File: config.mk
export PLATFORM = asap7
export DESIGN_NAME = imem_loader
export DESIGN_NICKNAME = d
export VERILOG_FILES = /design/src/rtl/imem_pkg.sv /design/src/rtl/imem_word_packer.sv /design/src/rtl/imem_loader.sv
export SDC_FILE = /design/constraint.sdc
export NUM_CORES = 1
export LEC_CHECK = 0
export CORE_UTILIZATION = 40
export CORNER = TC
export DETAILED_ROUTE_END_ITERATION = 12
export DONT_BUFFER_PORTS = 1
export GPL_TIMING_DRIVEN = 0
export PLACE_DENSITY = 0.67
export SYNTH_ARGS = -nofsm -noshare
export SYNTH_HDL_FRONTEND = slang
export SYNTH_HIERARCHICAL = 1
export SYNTH_MINIMUM_KEEP_SIZE = 0
export SYNTH_SLANG_ARGS = --single-unit
File: constraint.sdc
# times in ps, capacitances in fF
create_clock -name clk -period 586 [get_ports clk]
set_input_delay 117.2 -clock clk [delete_from_list [all_inputs] [get_ports clk]]
set_output_delay 117.2 -clock clk [all_outputs]
set_load 5 [all_outputs]
File: src/rtl/imem_pkg.sv
// Shared types and constants for the boot-time instruction memory loader.
package imem_pkg;

  localparam int IMEM_WORD_W         = 32;
  localparam int IMEM_BYTES_PER_WORD = 4;
  localparam int LEN_W               = 16;

  typedef enum logic [2:0] {
    S_IDLE,
    S_LEN_HI,
    S_LEN_LO,
    S_DATA,
    S_CSUM,
    S_DONE,
    S_ERR
  } imem_state_e;

endpackage

File: src/rtl/imem_word_packer.sv
// Assembles big-endian 32-bit words from a byte stream; word_vld pulses one
// cycle after the 4th byte of each word is accepted.
module imem_word_packer
  import imem_pkg::*;
(
  input  logic                   clk,
  input  logic                   rst_n,
  input  logic                   clear,
  input  logic                   byte_vld,
  input  logic [7:0]             byte_dat,
  output logic [1:0]             byte_idx,
  output logic                   word_vld,
  output logic [IMEM_WORD_W-1:0] word_dat
);

  logic [IMEM_WORD_W-9:0] shreg;

  always_ff @(posedge clk) begin
    if (!rst_n) begin
      shreg    <= '0;
      byte_idx <= '0;
      word_vld <= 1'b0;
      word_dat <= '0;
    end else begin
      word_vld <= 1'b0;
      if (clear) begin
        shreg    <= '0;
        byte_idx <= '0;
      end else if (byte_vld) begin
        shreg    <= {shreg[IMEM_WORD_W-17:0], byte_dat};
        byte_idx <= byte_idx + 2'd1;
        if (byte_idx == 2'(IMEM_BYTES_PER_WORD - 1)) begin
          word_vld <= 1'b1;
          word_dat <= {shreg, byte_dat};
        end
      end
    end
  end

endmodule

File: src/rtl/imem_loader.sv
// Boot loader: length-prefixed byte stream -> sequential instruction memory writes,
// holding the CPU until a complete load. IMEM_LOADER_CHECKSUM_EN adds a trailing XOR byte.
module imem_loader
  import imem_pkg::*;
#(
  parameter int DEPTH  = 30,
  parameter int ADDR_W = 32
) (
  input  logic                   clk,
  input  logic                   rst_n,
  input  logic                   start,
  input  logic                   in_valid,
  input  logic [7:0]             in_data,
  output logic                   in_ready,
  output logic                   wr_en,
  output logic [ADDR_W-1:0]      wr_addr,
  output logic [IMEM_WORD_W-1:0] wr_data,
  output logic                   cpu_hold,
  output logic                   done,
  output logic                   error
);

  imem_state_e      state, state_nxt;
  logic             xfer;
  logic [7:0]       len_hi;
  logic [LEN_W-1:0] len_val, n_words, word_idx;
  logic             len_bad, last_byte;
  logic [1:0]       byte_idx;
  logic             pk_vld, pk_clear;

  assign xfer      = in_valid & in_ready;
  assign len_val   = {len_hi, in_data};
  assign len_bad   = (len_val == '0) || (len_val > LEN_W'(DEPTH));
  assign last_byte = (byte_idx == 2'(IMEM_BYTES_PER_WORD - 1)) && (word_idx == n_words - 1'b1);
  assign pk_vld    = xfer && (state == S_DATA);
  assign pk_clear  = xfer && (state == S_LEN_LO);

`ifdef IMEM_LOADER_CHECKSUM_EN
  logic [7:0] csum;

  // Running XOR over header and payload; the trailing byte must equal it.
  always_ff @(posedge clk) begin
    if (!rst_n) begin
      csum <= '0;
    end else if (start && (state == S_IDLE || state == S_DONE || state == S_ERR)) begin
      csum <= '0;
    end else if (xfer && state != S_CSUM) begin
      csum <= csum ^ in_data;
    end
  end
`endif

  always_ff @(posedge clk) begin
    if (!rst_n) state <= S_IDLE;
    else        state <= state_nxt;
  end

  always_comb begin
    state_nxt = state;
    in_ready  = 1'b0;
    done      = 1'b0;
    error     = 1'b0;
    cpu_hold  = 1'b1;
    case (state)
      S_IDLE: if (start) state_nxt = S_LEN_HI;
      S_DONE: begin
        done     = 1'b1;
        cpu_hold = 1'b0;
        if (start) state_nxt = S_LEN_HI;
      end
      S_ERR: begin
        error = 1'b1;
        if (start) state_nxt = S_LEN_HI;
      end
      S_LEN_HI: begin
        in_ready = 1'b1;
        if (xfer) state_nxt = S_LEN_LO;
      end
      S_LEN_LO: begin
        in_ready = 1'b1;
        if (xfer) state_nxt = len_bad ? S_ERR : S_DATA;
      end
      S_DATA: begin
        in_ready = 1'b1;
`ifdef IMEM_LOADER_CHECKSUM_EN
        if (xfer && last_byte) state_nxt = S_CSUM;
`else
        if (xfer && last_byte) state_nxt = S_DONE;
`endif
      end
      S_CSUM: begin
`ifdef IMEM_LOADER_CHECKSUM_EN
        in_ready = 1'b1;
        if (xfer) state_nxt = (in_data == csum) ? S_DONE : S_ERR;
`else
        state_nxt = S_ERR;
`endif
      end
      default: state_nxt = S_IDLE;
    endcase
  end

  // Address is registered alongside the packer's word strobe so both land together.
  always_ff @(posedge clk) begin
    if (!rst_n) begin
      len_hi   <= '0;
      n_words  <= '0;
      word_idx <= '0;
      wr_addr  <= '0;
    end else begin
      if (xfer && state == S_LEN_HI) len_hi <= in_data;
      if (pk_clear) begin
        n_words  <= len_val;
        word_idx <= '0;
      end
      if (pk_vld && byte_idx == 2'(IMEM_BYTES_PER_WORD - 1)) begin
        wr_addr  <= ADDR_W'({word_idx, 2'b00});
        word_idx <= word_idx + 1'b1;
      end
    end
  end

  imem_word_packer u_packer (
    .clk      (clk),
    .rst_n    (rst_n),
    .clear    (pk_clear),
    .byte_vld (pk_vld),
    .byte_dat (in_data),
    .byte_idx (byte_idx),
    .word_vld (wr_en),
    .word_dat (wr_data)
  );

endmodule
# Word-level counts from Yosys, hierarchy flattened
# Cells that the tools add are included.
# totals
reg_bits	118
inputBits	12
out_inout_bits	69
word_cells	58
# classes
n_addsub	3
n_lt_le_gt_ge	1
n_eq_ne	12
mux	13
n_bitwise	4
reduce_logical	16
# ops
operator	n
$mux 16	2
$add 16x1->16 const B	1
$eq 16x16->1	1
$gt 16x5->1 const B	1
$logic_not 16->1	1
$sub 16x1->16 const B	1
$mux 3	5
$pmux 3 s5	1
$eq 3x3->1 const B	3
$reduce_or 3->1	3
$eq 3x2->1 const B	2
$logic_and 1x1->1	6
$mux 1	5
$ne 2x1->1 const B	2
$ne 2x2->1 const B	2
$reduce_and 4->1	1
$eq 3x1->1 const B	1
$logic_not 3->1	1
$not 1->1	3
$reduce_and 3->1	1
$add 2x1->2 const B	1
$eq 2x2->1 const B	1
$reduce_bool 2->1	1
$reduce_or 2->1	1
other kinds (2)	2

# Logic depth before layout (Yosys ltp)
# Gate-level depths: netlist (run 1).
# logic_depth
word_depth	7
depth_mapped	11

# By module
# The synthesis (run 1) kept the hierarchy.
# by_module_without_submodules
mod	n_inst	cells_per_inst	area_per_inst_um2
imem_loader	1	424	51.453
imem_word_packer	1	266	35.590

# Worst setup path after synthesis (run 1)
# No wires, ideal clock.
# synth_timing
path_kind	input port to flip-flop
startpoint	input port in_valid
endpoint	register u_packer.word_dat[10]
setup_ps	20.2
t_arrival_ps	378.5
slack_ps	187.3
path_stages	9
n_path_buf	3
cell_sequence	INVx1 -> OR3x1 -> BUFx2 -> INVx1 -> BUFx2 -> INVx1 -> AND4x2 -> BUFx6f -> OA211x2
# synth_via
elab_chain_cells	4
word_cells_on_any_way	5
classes_between	2 x bitwise; 3 x reduce/logical
# synth_rtl
item	line	text
from (decl)	imem_loader.sv:12	input logic in_valid,
$and 1x1->1	imem_loader.sv:31	assign xfer = in_valid & in_ready;
$logic_and 1x1->1	imem_loader.sv:36	assign pk_clear = xfer && (state == S_LEN_LO);
via pk_clear	imem_loader.sv:29	logic pk_vld, pk_clear;
$not 1->1 (no source line)	--	
$reduce_and 3->1 (no source line)	--	
to (signal assigned)	imem_word_packer.sv:34	word_dat <= {shreg, byte_dat};
to (decl)	imem_word_packer.sv:13	output logic [IMEM_WORD_W-1:0] word_dat
# The timed path passes the listed nets, and every way through them passes these cells.
# A chain may end at the register's enable or synchronous reset.

# Worst setup path in the final report (run 1)
# layout_timing
startpoint	register state[1]
endpoint	register u_packer.word_dat[10]
# layout_via
elab_chain_cells	7
word_cells_on_any_way	10
classes_between	3 x eq/ne; 1 x mux; 2 x bitwise; 4 x reduce/logical
# layout_rtl
item	line	text
from (decl)	imem_loader.sv:23	imem_state_e state, state_nxt;
from (signal assigned)	imem_loader.sv:55	else state <= state_nxt;
$eq 3x2->1 (tied with other cells)	imem_loader.sv:64	case (state)
$reduce_or 3->1 (no source line)	--	
$mux 1	imem_loader.sv:64	
$and 1x1->1	imem_loader.sv:31	
$logic_and 1x1->1 (*)	imem_loader.sv:36	
via pk_clear	imem_loader.sv:29	
$not 1->1 (no source line) (*)	--	
$reduce_and 3->1 (no source line) (*)	--	
# The timed path passes the listed nets; every way through them passes the cells marked *.

==> results of run 1 <==
-- worst register-to-register path, delay by kind of cell, from the launching register on --
family | cells | stage delay [ps]
compound gates | 1 | 28
buf+inv | 7 | 268
simple gates | 3 | 95
flops | 1 | 49
-- power breakdown --
group	total, uW	internal (uW)	switching (uW)
clock	304	197	107
sequential	286	271	15.3
combinational	229	114	115
total	819	582	237
-- area by class of cell --
class                           count  area (sq um)
Sequential cell                   118          34.4
Inverter                          112          5.03
Fill cell                        1065           117
Clock buffer                       26          5.41
Tie cell                           16         0.700
Clock inverter                      6         0.539
Tap cell                          108          3.15
Multi-Input combinational cell    391          42.0
Buffer                             68          5.60
-- stage by stage --
| stage | worst slack [ps] | hold slack [ps] | instance area [sq um] | utilization | power (uW) |
|---|---|---|---|---|---|
| final | 130 | 50.3 | 96.8 | 0.452 | 819 |
| after global routing | 114 | 45.6 | 96.8 | 0.452 | 842 |
| after CTS | 135 | 48.5 | 96.8 | 0.452 | 821 |
| after detailed placement | 136 | 74.8 | 90.8 | 0.424 | 521 |
| after global placement | 139 | 74.5 | 90.8 | 0.424 | 521 |
| after floorplan | 187 | 73.7 | 87.7 | - | 500 |
-- registers in the layout (all words and copies together), names as in the netlist --
name / cells
u_packer/byte_idx: 2
state: 3
n_words: 16
word_idx: 16
u_packer/word_dat: 32
len_hi: 8
u_packer/word_vld: 1
u_packer/shreg: 24
wr_addr: 16
-- layer usage --
metal | wire [um] | share of wire | up-vias | track usage
M7 | 0 | 0 | - | 0
M3 | 817 | 0.45 | 345 | 0.142
M6 | 0 | 0 | 0 | 0
M2 | 769 | 0.42 | 3299 | 0.197
M5 | 53 | 0.029 | 0 | 0.0222
M4 | 187 | 0.10 | 60 | 0.0317
M1 | - | - | 2430 | -
-- kinds of logic (layout without fill, tap and decap cells) --
family / after synthesis / after routing / synth area share
and+or+nand+nor: 206 / 206 / 0.227
xor gates and xnor gates: 24 / 24 / 0.0442
other: 1 / 16 / 0.000503
AOI/OAI and AO/OA: 161 / 161 / 0.211
buffers and inverters: 180 / 212 / 0.122
DFF: 118 / 118 / 0.395
-- synthesized netlist by cell type (15+ instances only) --
| cell type | n | area share |
|---|---|---|
| DFFHQNx1 | 118 | 0.40 |
| INVx1 | 109 | 0.055 |
| OA211x2 | 100 | 0.13 |
| NAND2x1 | 69 | 0.069 |
| BUFx2 | 56 | 0.047 |
| OR5x1 | 32 | 0.043 |
| AND3x1 | 26 | 0.026 |
| OA21x2 | 24 | 0.028 |
| AND2x2 | 20 | 0.020 |
| AO21x1 | 16 | 0.016 |
| XNOR2x2 | 15 | 0.028 |
-- worst max path at each step --
stage	start	slack (ps)	endpoint
floorplan	in_valid	187	u_packer/word_dat[10]$_SDFFE_PN0P_
global placement	state[1]$_SDFFE_PN0P_	139	u_packer/word_dat[30]$_SDFFE_PN0P_
finish	state[1]$_SDFFE_PN0P_	130	u_packer/word_dat[10]$_SDFFE_PN0P_
global route	state[1]$_SDFFE_PN0P_	114	u_packer/word_dat[10]$_SDFFE_PN0P_
detailed placement	state[1]$_SDFFE_PN0P_	136	u_packer/word_dat[10]$_SDFFE_PN0P_
CTS	state[1]$_SDFFE_PN0P_	135	u_packer/word_dat[10]$_SDFFE_PN0P_
==> run_results.csv, run 1 <==
group,metric,value,unit
cts,cts_made_buffers,17,
grt,grt-ovfl-total,0,
sta,worstMarginPinSlew,98.4,ps
worst_setup_path,critPathRequiredTime,654,ps
worst_setup_path,path_max_fanout,15,
logic_synthesis,synth-main-ff-cell,"DFFHQNx1",
detailed_routing,finalWirelength,1.83,mm
grt,grt_max_degree,17,
worst_setup_path,worst_ep_arrival_time,525,ps
sta,slew_viol_final,0,
worst_setup_path,r2r_cells,11,
die,rows,54,
die,die_x,16.8,um
cts,cts_root_buf,"BUFx4",
logic_synthesis,netlist_area,87.0,sq um
detailed_routing,drt_iter0_markers,170,
flow_run,maxCapViolCount,0,
worst_setup_path,cp.depth,11,
final_layout,mostFrequentLayoutCells,"DFFHQNx1, INVx1, OA211x2",
cts,cts_tree,"built",
final_layout,fin_cells,845,
min_path,min_from,"in_data[1]",
die,core-area,214,sq um
place,place.gp.congestion,0.552,
worst_setup_path,crit_chain,"BUFx2 -> INVx1 -> NAND2x1 -> OR3x1 -> BUFx2 -> INVx1 -> BUFx2 -> INVx1 -> AND4x2 -> BUFx6f -> OA211x2",
die,die_h,16.8,um
worst_setup_path,setup.worst_path.class,"flip-flop to flip-flop",
grt,first_global_vias,5390,
power,power_density,8460,nW/um^2
cts,ctsResizeCount,0,
min_path,hold_class,"input pin to flip-flop",
worst_setup_path,slowest_stage,"BUFx2",
sta,period_minus_slack,456,ps
die,initial_core_util,0.406,
worst_setup_path,cp_slowest_stage_delay,58,ps
cts,clk-insertion-delay-late,85,ps
sta,setup-tns-final,0,ps
detailed_routing,routed_via_density,7.26,
outcome,run_status,"completed",
detailed_routing,ant_nets,0,
worst_setup_path,r2r-end,"u_packer/word_dat[10]$_SDFFE_PN0P_",
die,boundaryPins,81,
cts,cts.sinks,118,
cts,cts-hold-fix-buffers,0,
worst_setup_path,critical-path-top-delay-family,"buffers and inverters",
sta,fmax,2190,MHz
worst_setup_path,start_kind,"flip-flop",
logic_synthesis,async_flop_share,0,
final_layout,syn2layout_area_growth,11.2,%
sta,setup-violations-final,0,
logic_synthesis,ys_seq_area_frac,0.395,
place,dp_hpwl,1.33,mm
sta,clock_skew,6.90,ps
logic_synthesis,synthCells,690,
worst_setup_path,path_buf_inv,7,
power,ir_drop,0.00220,V
detailed_routing,firstDrtPassIters,4,
sta,fin_crit_sh,0.779,
logic_synthesis,synth_cell_types,37,
worst_setup_path,r2r_start,"state[1]$_SDFFE_PN0P_",
detailed_routing,drc,0,
logic_synthesis,syn_area_per_cell,0.126,sq um
cts,htreeDepth,4,
place,place_inst,813,
logic_synthesis,ys_ff_latch,118,
sta,relSlewSlack,0.693,
cts,cts_setup_buffers,0,
place,port_buffers,0,
logic_synthesis,ys_warn_count,33,
min_path,whs_endpoint,"len_hi[1]$_SDFFE_PN0P_",
min_path,hold_depth,1,
worst_setup_path,rrSetupSlack,130,ps
sta,rsz0062_at_grt,"false",
worst_setup_path,worstSetupEndpointType,"flip-flop",
final_layout,n_antenna_cell,0,
detailed_routing,wire_per_inst,2.16,um
power,leakagePower,0.0977,uW
grt,track_usage,0.0797,
final_layout,final_common_cell,"DFFHQNx1",
die,dieArea,281,sq um
final_layout,drive_gt1_frac,0.388,
final_layout,fin_nets,736,
cts,ctsLongestPathBuffers,2,
detailed_routing,vias,6134,
grt,grt_pass1_wl,2.85,mm
cts,cts.clk_slew.worst_paths,15,ps
sta,hold_violations,0,
Note: power is estimated with default switching activity, not from simulation.
==> run 2: changes to the inputs <==
- PLACE_DENSITY: 0.67 -> 0.69
- clock period: 586 -> 417 ps (I/O delays scaled with it)
==> run 2 against run 1 <==
Net effect: clock skew fell by 1.2 ps; highest routed layer unchanged; core utilization fell by 0.19 points; sequential power rose by 41%.
==> run_results.csv, run 2 (synthesis gave the netlist of run 1 again) <==
group,metric,value,unit
outcome,run_status,"completed",
cts,htreeDepth,4,
detailed_routing,drc,0,
final_layout,fin_util,0.450,
power,power_density,11700,nW/um^2
sta,worstMarginPinSlew,103,ps
place,place_area,90.8,sq um
grt,grt_max_degree,25,
detailed_routing,firstDrtPassIters,4,
detailed_routing,routed_via_density,7.21,
worst_setup_path,path_max_fanout,7,
final_layout,fin_nets,735,
die,core-area,214,sq um
place,dp_hpwl,1.33,mm
worst_setup_path,cp_slowest_stage_delay,75,ps
worst_setup_path,start_kind,"flip-flop",
sta,clock_skew,5.71,ps
die,die_x,16.8,um
detailed_routing,route.m3.wl,810,um
detailed_routing,ant_nets,0,
sta,setup-violations-final,0,
place,port_buffers,0,
place,place.gp.congestion,0.553,
detailed_routing,wire_per_inst,2.16,um
die,boundaryPins,81,
sta,period_minus_slack,400,ps
flow_run,maxCapViolCount,0,
detailed_routing,vias,6077,
final_layout,n_antenna_cell,0,
cts,cts_tree,"built",
detailed_routing,m2_length,749,um
final_layout,syn2layout_area_growth,10.7,%
sta,hold_violations,0,
sta,rsz0062_at_grt,"false",
die,initial_core_util,0.406,
grt,grt-ovfl-total,0,
detailed_routing,finalWirelength,1.82,mm
cts,clk-insertion-delay-late,84,ps
final_layout,drive_gt1_frac,0.388,
sta,fin_crit_sh,0.960,
final_layout,final_common_cell,"DFFHQNx1",
sta,fmax,2500,MHz
cts,cts_root_buf,"BUFx4",
final_layout,largest_reg_flops,32,
place,dpl_worst_slack,-28.5,ps
final_layout,fin_area,96.4,sq um
sta,relSlewSlack,0.677,
die,die_h,16.8,um
cts,cts-hold-fix-buffers,0,
power,leakagePower,0.0971,uW
cts,cts_made_buffers,17,
cts,ctsLongestPathBuffers,2,
sta,fin_hold_ws,16.4,ps
grt,grt_pass1_wl,2.79,mm
die,rows,54,
worst_setup_path,worstSetupEndpointType,"flip-flop",
final_layout,top_regs,"u_packer/word_dat (32), u_packer/shreg (24)",
worst_setup_path,slowest_stage,"DFFHQNx1",
detailed_routing,drt_iter0_markers,189,
sta,setup_ws,16.5,ps
grt,first_global_vias,5424,
worst_setup_path,critPathRequiredTime,486,ps
final_layout,mostFrequentLayoutCells,"DFFHQNx1, INVx1, OA211x2",
worst_setup_path,crit_chain,"OR5x2 -> OR4x2 -> OR3x2 -> OR5x1 -> OR2x2 -> OAI21x1 -> AND3x2",
die,dieArea,281,sq um
sta,setup-tns-final,0,ps
worst_setup_path,worst_ep_arrival_time,470,ps
worst_setup_path,setup.worst_path.class,"flip-flop to flip-flop",
cts,cts_setup_buffers,0,
grt,track_usage,0.0783,
cts,cts.clk_slew.worst_paths,15,ps
detailed_routing,wl_m4,193,um
sta,slew_viol_final,0,
power,ir_drop,0.00313,V
min_path,hold_class,"input pin to flip-flop",
final_layout,regMostFlops,"u_packer/word_dat",
cts,cts.sinks,118,
run 2: cell count changes in the layout (fill, tap and decap cells not counted), sizes merged:
cell / change
INV: +1
BUF: -3
run 2: per-layer routing:
layer / track usage / part of all wire
M5: 0.0256 / 0.036
M7: 0 / 0
M2: 0.183 / 0.41
M4: 0.0343 / 0.11
M3: 0.143 / 0.45
M6: 0 / 0
run 2: metrics by stage:
stage	power (uW)	std cells
detailed placement	732	813
floorplan	702	705
global route	1160	843
global placement	731	813
finish	1130	843
CTS	1130	843
run 2: final cells by class:
| cell class | count | area, sq um |
|---|---|---|
| Fill cell | 1056 | 118 |
| Buffer | 67 | 5.53 |
| Clock inverter | 7 | 0.642 |
| Inverter | 112 | 5.04 |
| Tap cell | 108 | 3.15 |
| Multi-Input combinational cell | 391 | 42.0 |
| Tie cell | 16 | 0.700 |
| Clock buffer | 24 | 4.96 |
| Sequential cell | 118 | 34.4 |
run 2: repair_timing:
item                                    CTS  global route
endpoints found under the setup margin   53             0
resized for setup                         1             0
endpoints found under the hold margin     0             0
run 2: worst paths after layout:
path / start / to / slack, ps / depth (start not counted)
worst max-delay path: word_idx[2]$_SDFFE_PN0P_ / word_idx[15]$_SDFFE_PN0P_ / 17 / 7
worst min-delay path: in_data[4] / n_words[4]$_SDFFE_PN0P_ / 16 / 1
worst min register to register: u_packer/shreg[19]$_SDFFE_PP0P_ / u_packer/shreg[19]$_SDFFE_PP0P_ / 75 / 2
worst max register to register: word_idx[2]$_SDFFE_PN0P_ / word_idx[15]$_SDFFE_PN0P_ / 17 / 7
run 2: where the power goes:
group | switching [uW] | internal, uW
combinational | 160 | 160
sequential | 21.5 | 380
clock | 152 | 255
total | 334 | 795
run 2: critical path, delay by kind of cell, from the launching register on:
family,cells,cell delay (ps)
flip-flops,1,75
AO/OA/AOI/OAI,1,12
AND/OR/NAND/NOR,6,295
==> run 3: changes to the inputs <==
- ABC_AREA: not set -> 1
==> run 3 against run 2 <==
Net effect: fmax increased by 7.2%; worst setup slack improved by 27 ps; non-clock buffer count decreased by 13; global-route usage decreased by 0.55 points; first-iteration DRC count decreased by 25%; sequential power increased by 2%; routed wire length decreased by 2.6%; critical endpoint is now cpu_hold.
==> run_results.csv, run 3 <==
group,metric,value,unit
outcome,run_status,"completed",
logic_synthesis,synth-main-ff-cell,"DFFHQNx1",
sta,period_minus_slack,373,ps
final_layout,fin_cells,878,
cts,cts_root_buf,"BUFx4",
die,initial_core_util,0.409,
power,combPwrFrac,0.319,
cts,clk-insertion-delay-late,86,ps
worst_setup_path,cp_common_cell,"INVx1",
place,port_buffers,0,
detailed_routing,wire_per_inst,2.02,um
min_path,min_from,"in_data[5]",
cts,htreeDepth,4,
grt,gr-usage-m2,0.168,
die,boundaryPins,81,
cts,cts.sinks,118,
die,core-area,232,sq um
min_path,whs_endpoint,"n_words[5]$_SDFFE_PN0P_",
power,p_seq_frac,0.341,
detailed_routing,routed_via_density,6.74,
cts,ctsLongestPathBuffers,2,
worst_setup_path,path_buf_inv,2,
cts,cts_tree,"built",
die,die_h,17.4,um
worst_setup_path,rrSetupSlack,61,ps
cts,cts_made_buffers,17,
sta,rsz0062_at_grt,"false",
worst_setup_path,critPathRequiredTime,334,ps
detailed_routing,route.m3.wl,828,um
worst_setup_path,r2r_cells,11,
final_layout,n_antenna_cell,0,
power,internal_power,783,uW
worst_setup_path,r2r_start,"state[0]$_SDFFE_PN0P_",
place,place.gp.congestion,0.557,
cts,cts_setup_buffers,0,
power,power_density,11400,nW/um^2
grt,first_global_vias,5454,
grt,gr-usage-m3,0.138,
final_layout,syn2layout_area_growth,11.0,%
detailed_routing,finalWirelength,1.77,mm
logic_synthesis,ys_ff_latch,118,
place,dpl_worst_slack,64.1,ps
worst_setup_path,slowest_stage,"DFFHQNx1",
sta,setup-tns-final,0,ps
final_layout,top_regs,"u_packer/word_dat (32), u_packer/shreg (24)",
power,ir_drop,0.00364,V
grt,grt_max_degree,17,
worst_setup_path,setup.worst_path.class,"flip-flop to primary output",
detailed_routing,drc,0,
die,die_x,17.4,um
logic_synthesis,synth_top_cells_by_area,"DFFHQNx1, NAND3x1, AOI21x1",
logic_synthesis,syn_area_per_cell,0.132,sq um
detailed_routing,firstDrtPassIters,2,
logic_synthesis,synthTopCellsByCount,"DFFHQNx1, INVx1, AOI21x1",
detailed_routing,vias,5919,
sta,relSlewSlack,0.746,
sta,worstMarginPinSlew,81.1,ps
place,place_inst,846,
logic_synthesis,yosys.area.top_type,"DFFHQNx1",
detailed_routing,drt_iter0_markers,141,
worst_setup_path,start_kind,"flip-flop",
sta,setup_ws,43.6,ps
logic_synthesis,ys_seq_area_frac,0.363,
final_layout,mostFrequentLayoutCells,"DFFHQNx1, INVx1, AOI21x1",
worst_setup_path,worstSetupEndpointType,"primary output",
min_path,hold_depth,2,
grt,m4_usage,0.0319,
logic_synthesis,netlist_area,94.8,sq um
final_layout,final_common_cell,"DFFHQNx1",
logic_synthesis,yosysMostFrequentCell,"DFFHQNx1",
final_layout,largest_reg_flops,32,
worst_setup_path,cp_slowest_stage_delay,69,ps
power,p_switching,414,uW
logic_synthesis,yosys.area.top_type_share,0.363,
power,switching_share,0.346,
worst_setup_path,path_max_fanout,6,
cts,ctsResizeCount,0,
sta,fmax,2680,MHz
power,leakagePower,0.0955,uW
sta,setup-violations-final,0,
final_layout,regMostFlops,"u_packer/word_dat",
logic_synthesis,synth_cell_types,36,
grt,grt.busiest_layer,"M2",
grt,grt-ovfl-total,0,
worst_setup_path,crit_chain,"INVx1 -> AND3x1 -> INVx1",
cts,cts-hold-fix-buffers,0,
die,dieArea,303,sq um
place,dp_hpwl,1.33,mm
worst_setup_path,critical-path-top-delay-family,"buffers and inverters",
power,pwr-share-clk,0.340,
grt,track_usage,0.0728,
logic_synthesis,ys_warn_count,33,
logic_synthesis,synthCells,719,
final_layout,drive_gt1_frac,0.275,
sta,clock_skew,7.06,ps
detailed_routing,wl_m4,164,um
grt,grt_pass1_wl,2.78,mm
cts,cts.clk_slew.worst_paths,16,ps
worst_setup_path,worst_ep_arrival_time,290,ps
die,rows,56,
logic_synthesis,async_flop_share,0,
worst_setup_path,startpoint,"state[2]$_SDFFE_PN0P_",
sta,fin_crit_sh,0.896,
min_path,hold_class,"input pin to flip-flop",
detailed_routing,m2_length,721,um
sta,slew_viol_final,0,
sta,hold_violations,0,
final_layout,fin_nets,765,
worst_setup_path,r2r-end,"state[2]$_SDFFE_PN0P_",
detailed_routing,ant_nets,0,
flow_run,maxCapViolCount,0,
run 3: worst register-to-register path: stages (launching register included):
cell      delay (ps)
DFFHQNx1          73
INVx2             31
OAI21x1           27
INVx1             34
AOI21x1           31
AOI21x1           21
NAND2x1           20
NOR3x1            20
NAND3x1           22
OAI21x1           22
AND2x2            30
NOR2x2            10
run 3: power groups by stage:
stage / Sequential (uW) / Combinational (uW) / Clock, uW
global route: 410 / 399 / 422
CTS: 409 / 383 / 409
finish: 409 / 382 / 407
global placement: 420 / 379 / 0
detailed placement: 420 / 381 / 0
floorplan: 416 / 354 / 0
run 3: cell type report:
cell class | instances | area [sq um]
sequential | 118 | 34.4
clock inverter | 12 | 2.10
inverter | 121 | 5.39
multi-input combinational | 425 | 49.7
tap | 112 | 3.27
buffer | 54 | 5.22
fill | 1134 | 127
tie | 16 | 0.700
clock buffer | 20 | 4.36
run 3: worst max path at each step:
stage          cells after the start                     to  slack [ps]
3_3_place_gp                      11  state[2]$_SDFFE_PN0P_          65
4_1_cts                            3               cpu_hold          42
5_1_grt                            3               cpu_hold          32
2_1_floorplan                     12  state[1]$_SDFFE_PN0P_          99
6_report                           3               cpu_hold          44
3_5_place_dp                      11  state[2]$_SDFFE_PN0P_          64
run 3: per-stage QoR:
| stage | hold WS, ps | util | total power (uW) | area [sq um] |
|---|---|---|---|---|
| 2_1_floorplan | 51.4 | - | 770 | 95.5 |
| 3_3_place_gp | 52.6 | 0.426 | 799 | 98.7 |
| 3_5_place_dp | 53.1 | 0.426 | 801 | 98.7 |
| 4_1_cts | 2.13 | 0.454 | 1200 | 105 |
| 5_1_grt | 1.38 | 0.454 | 1230 | 105 |
| 6_report | 4.15 | 0.454 | 1200 | 105 |
run 3: kinds of logic (layout without fill, tap and decap cells):
kind of cell | after synthesis | count (layout) | synth area share
AO/OA/AOI/OAI | 206 | 206 | 0.259
AND/OR/NAND/NOR | 198 | 198 | 0.229
buffers and inverters | 175 | 207 | 0.112
flip-flops | 118 | 118 | 0.363
XOR/XNOR | 21 | 21 | 0.0357
other | 1 | 16 | 0.000461
run 3: metal layers:
metal | share of wire | vias to the layer above
M7 | 0 | -
M2 | 0.41 | 3217
M3 | 0.47 | 252
M4 | 0.092 | 65
M1 | - | 2385
M5 | 0.033 | 0
M6 | 0 | 0
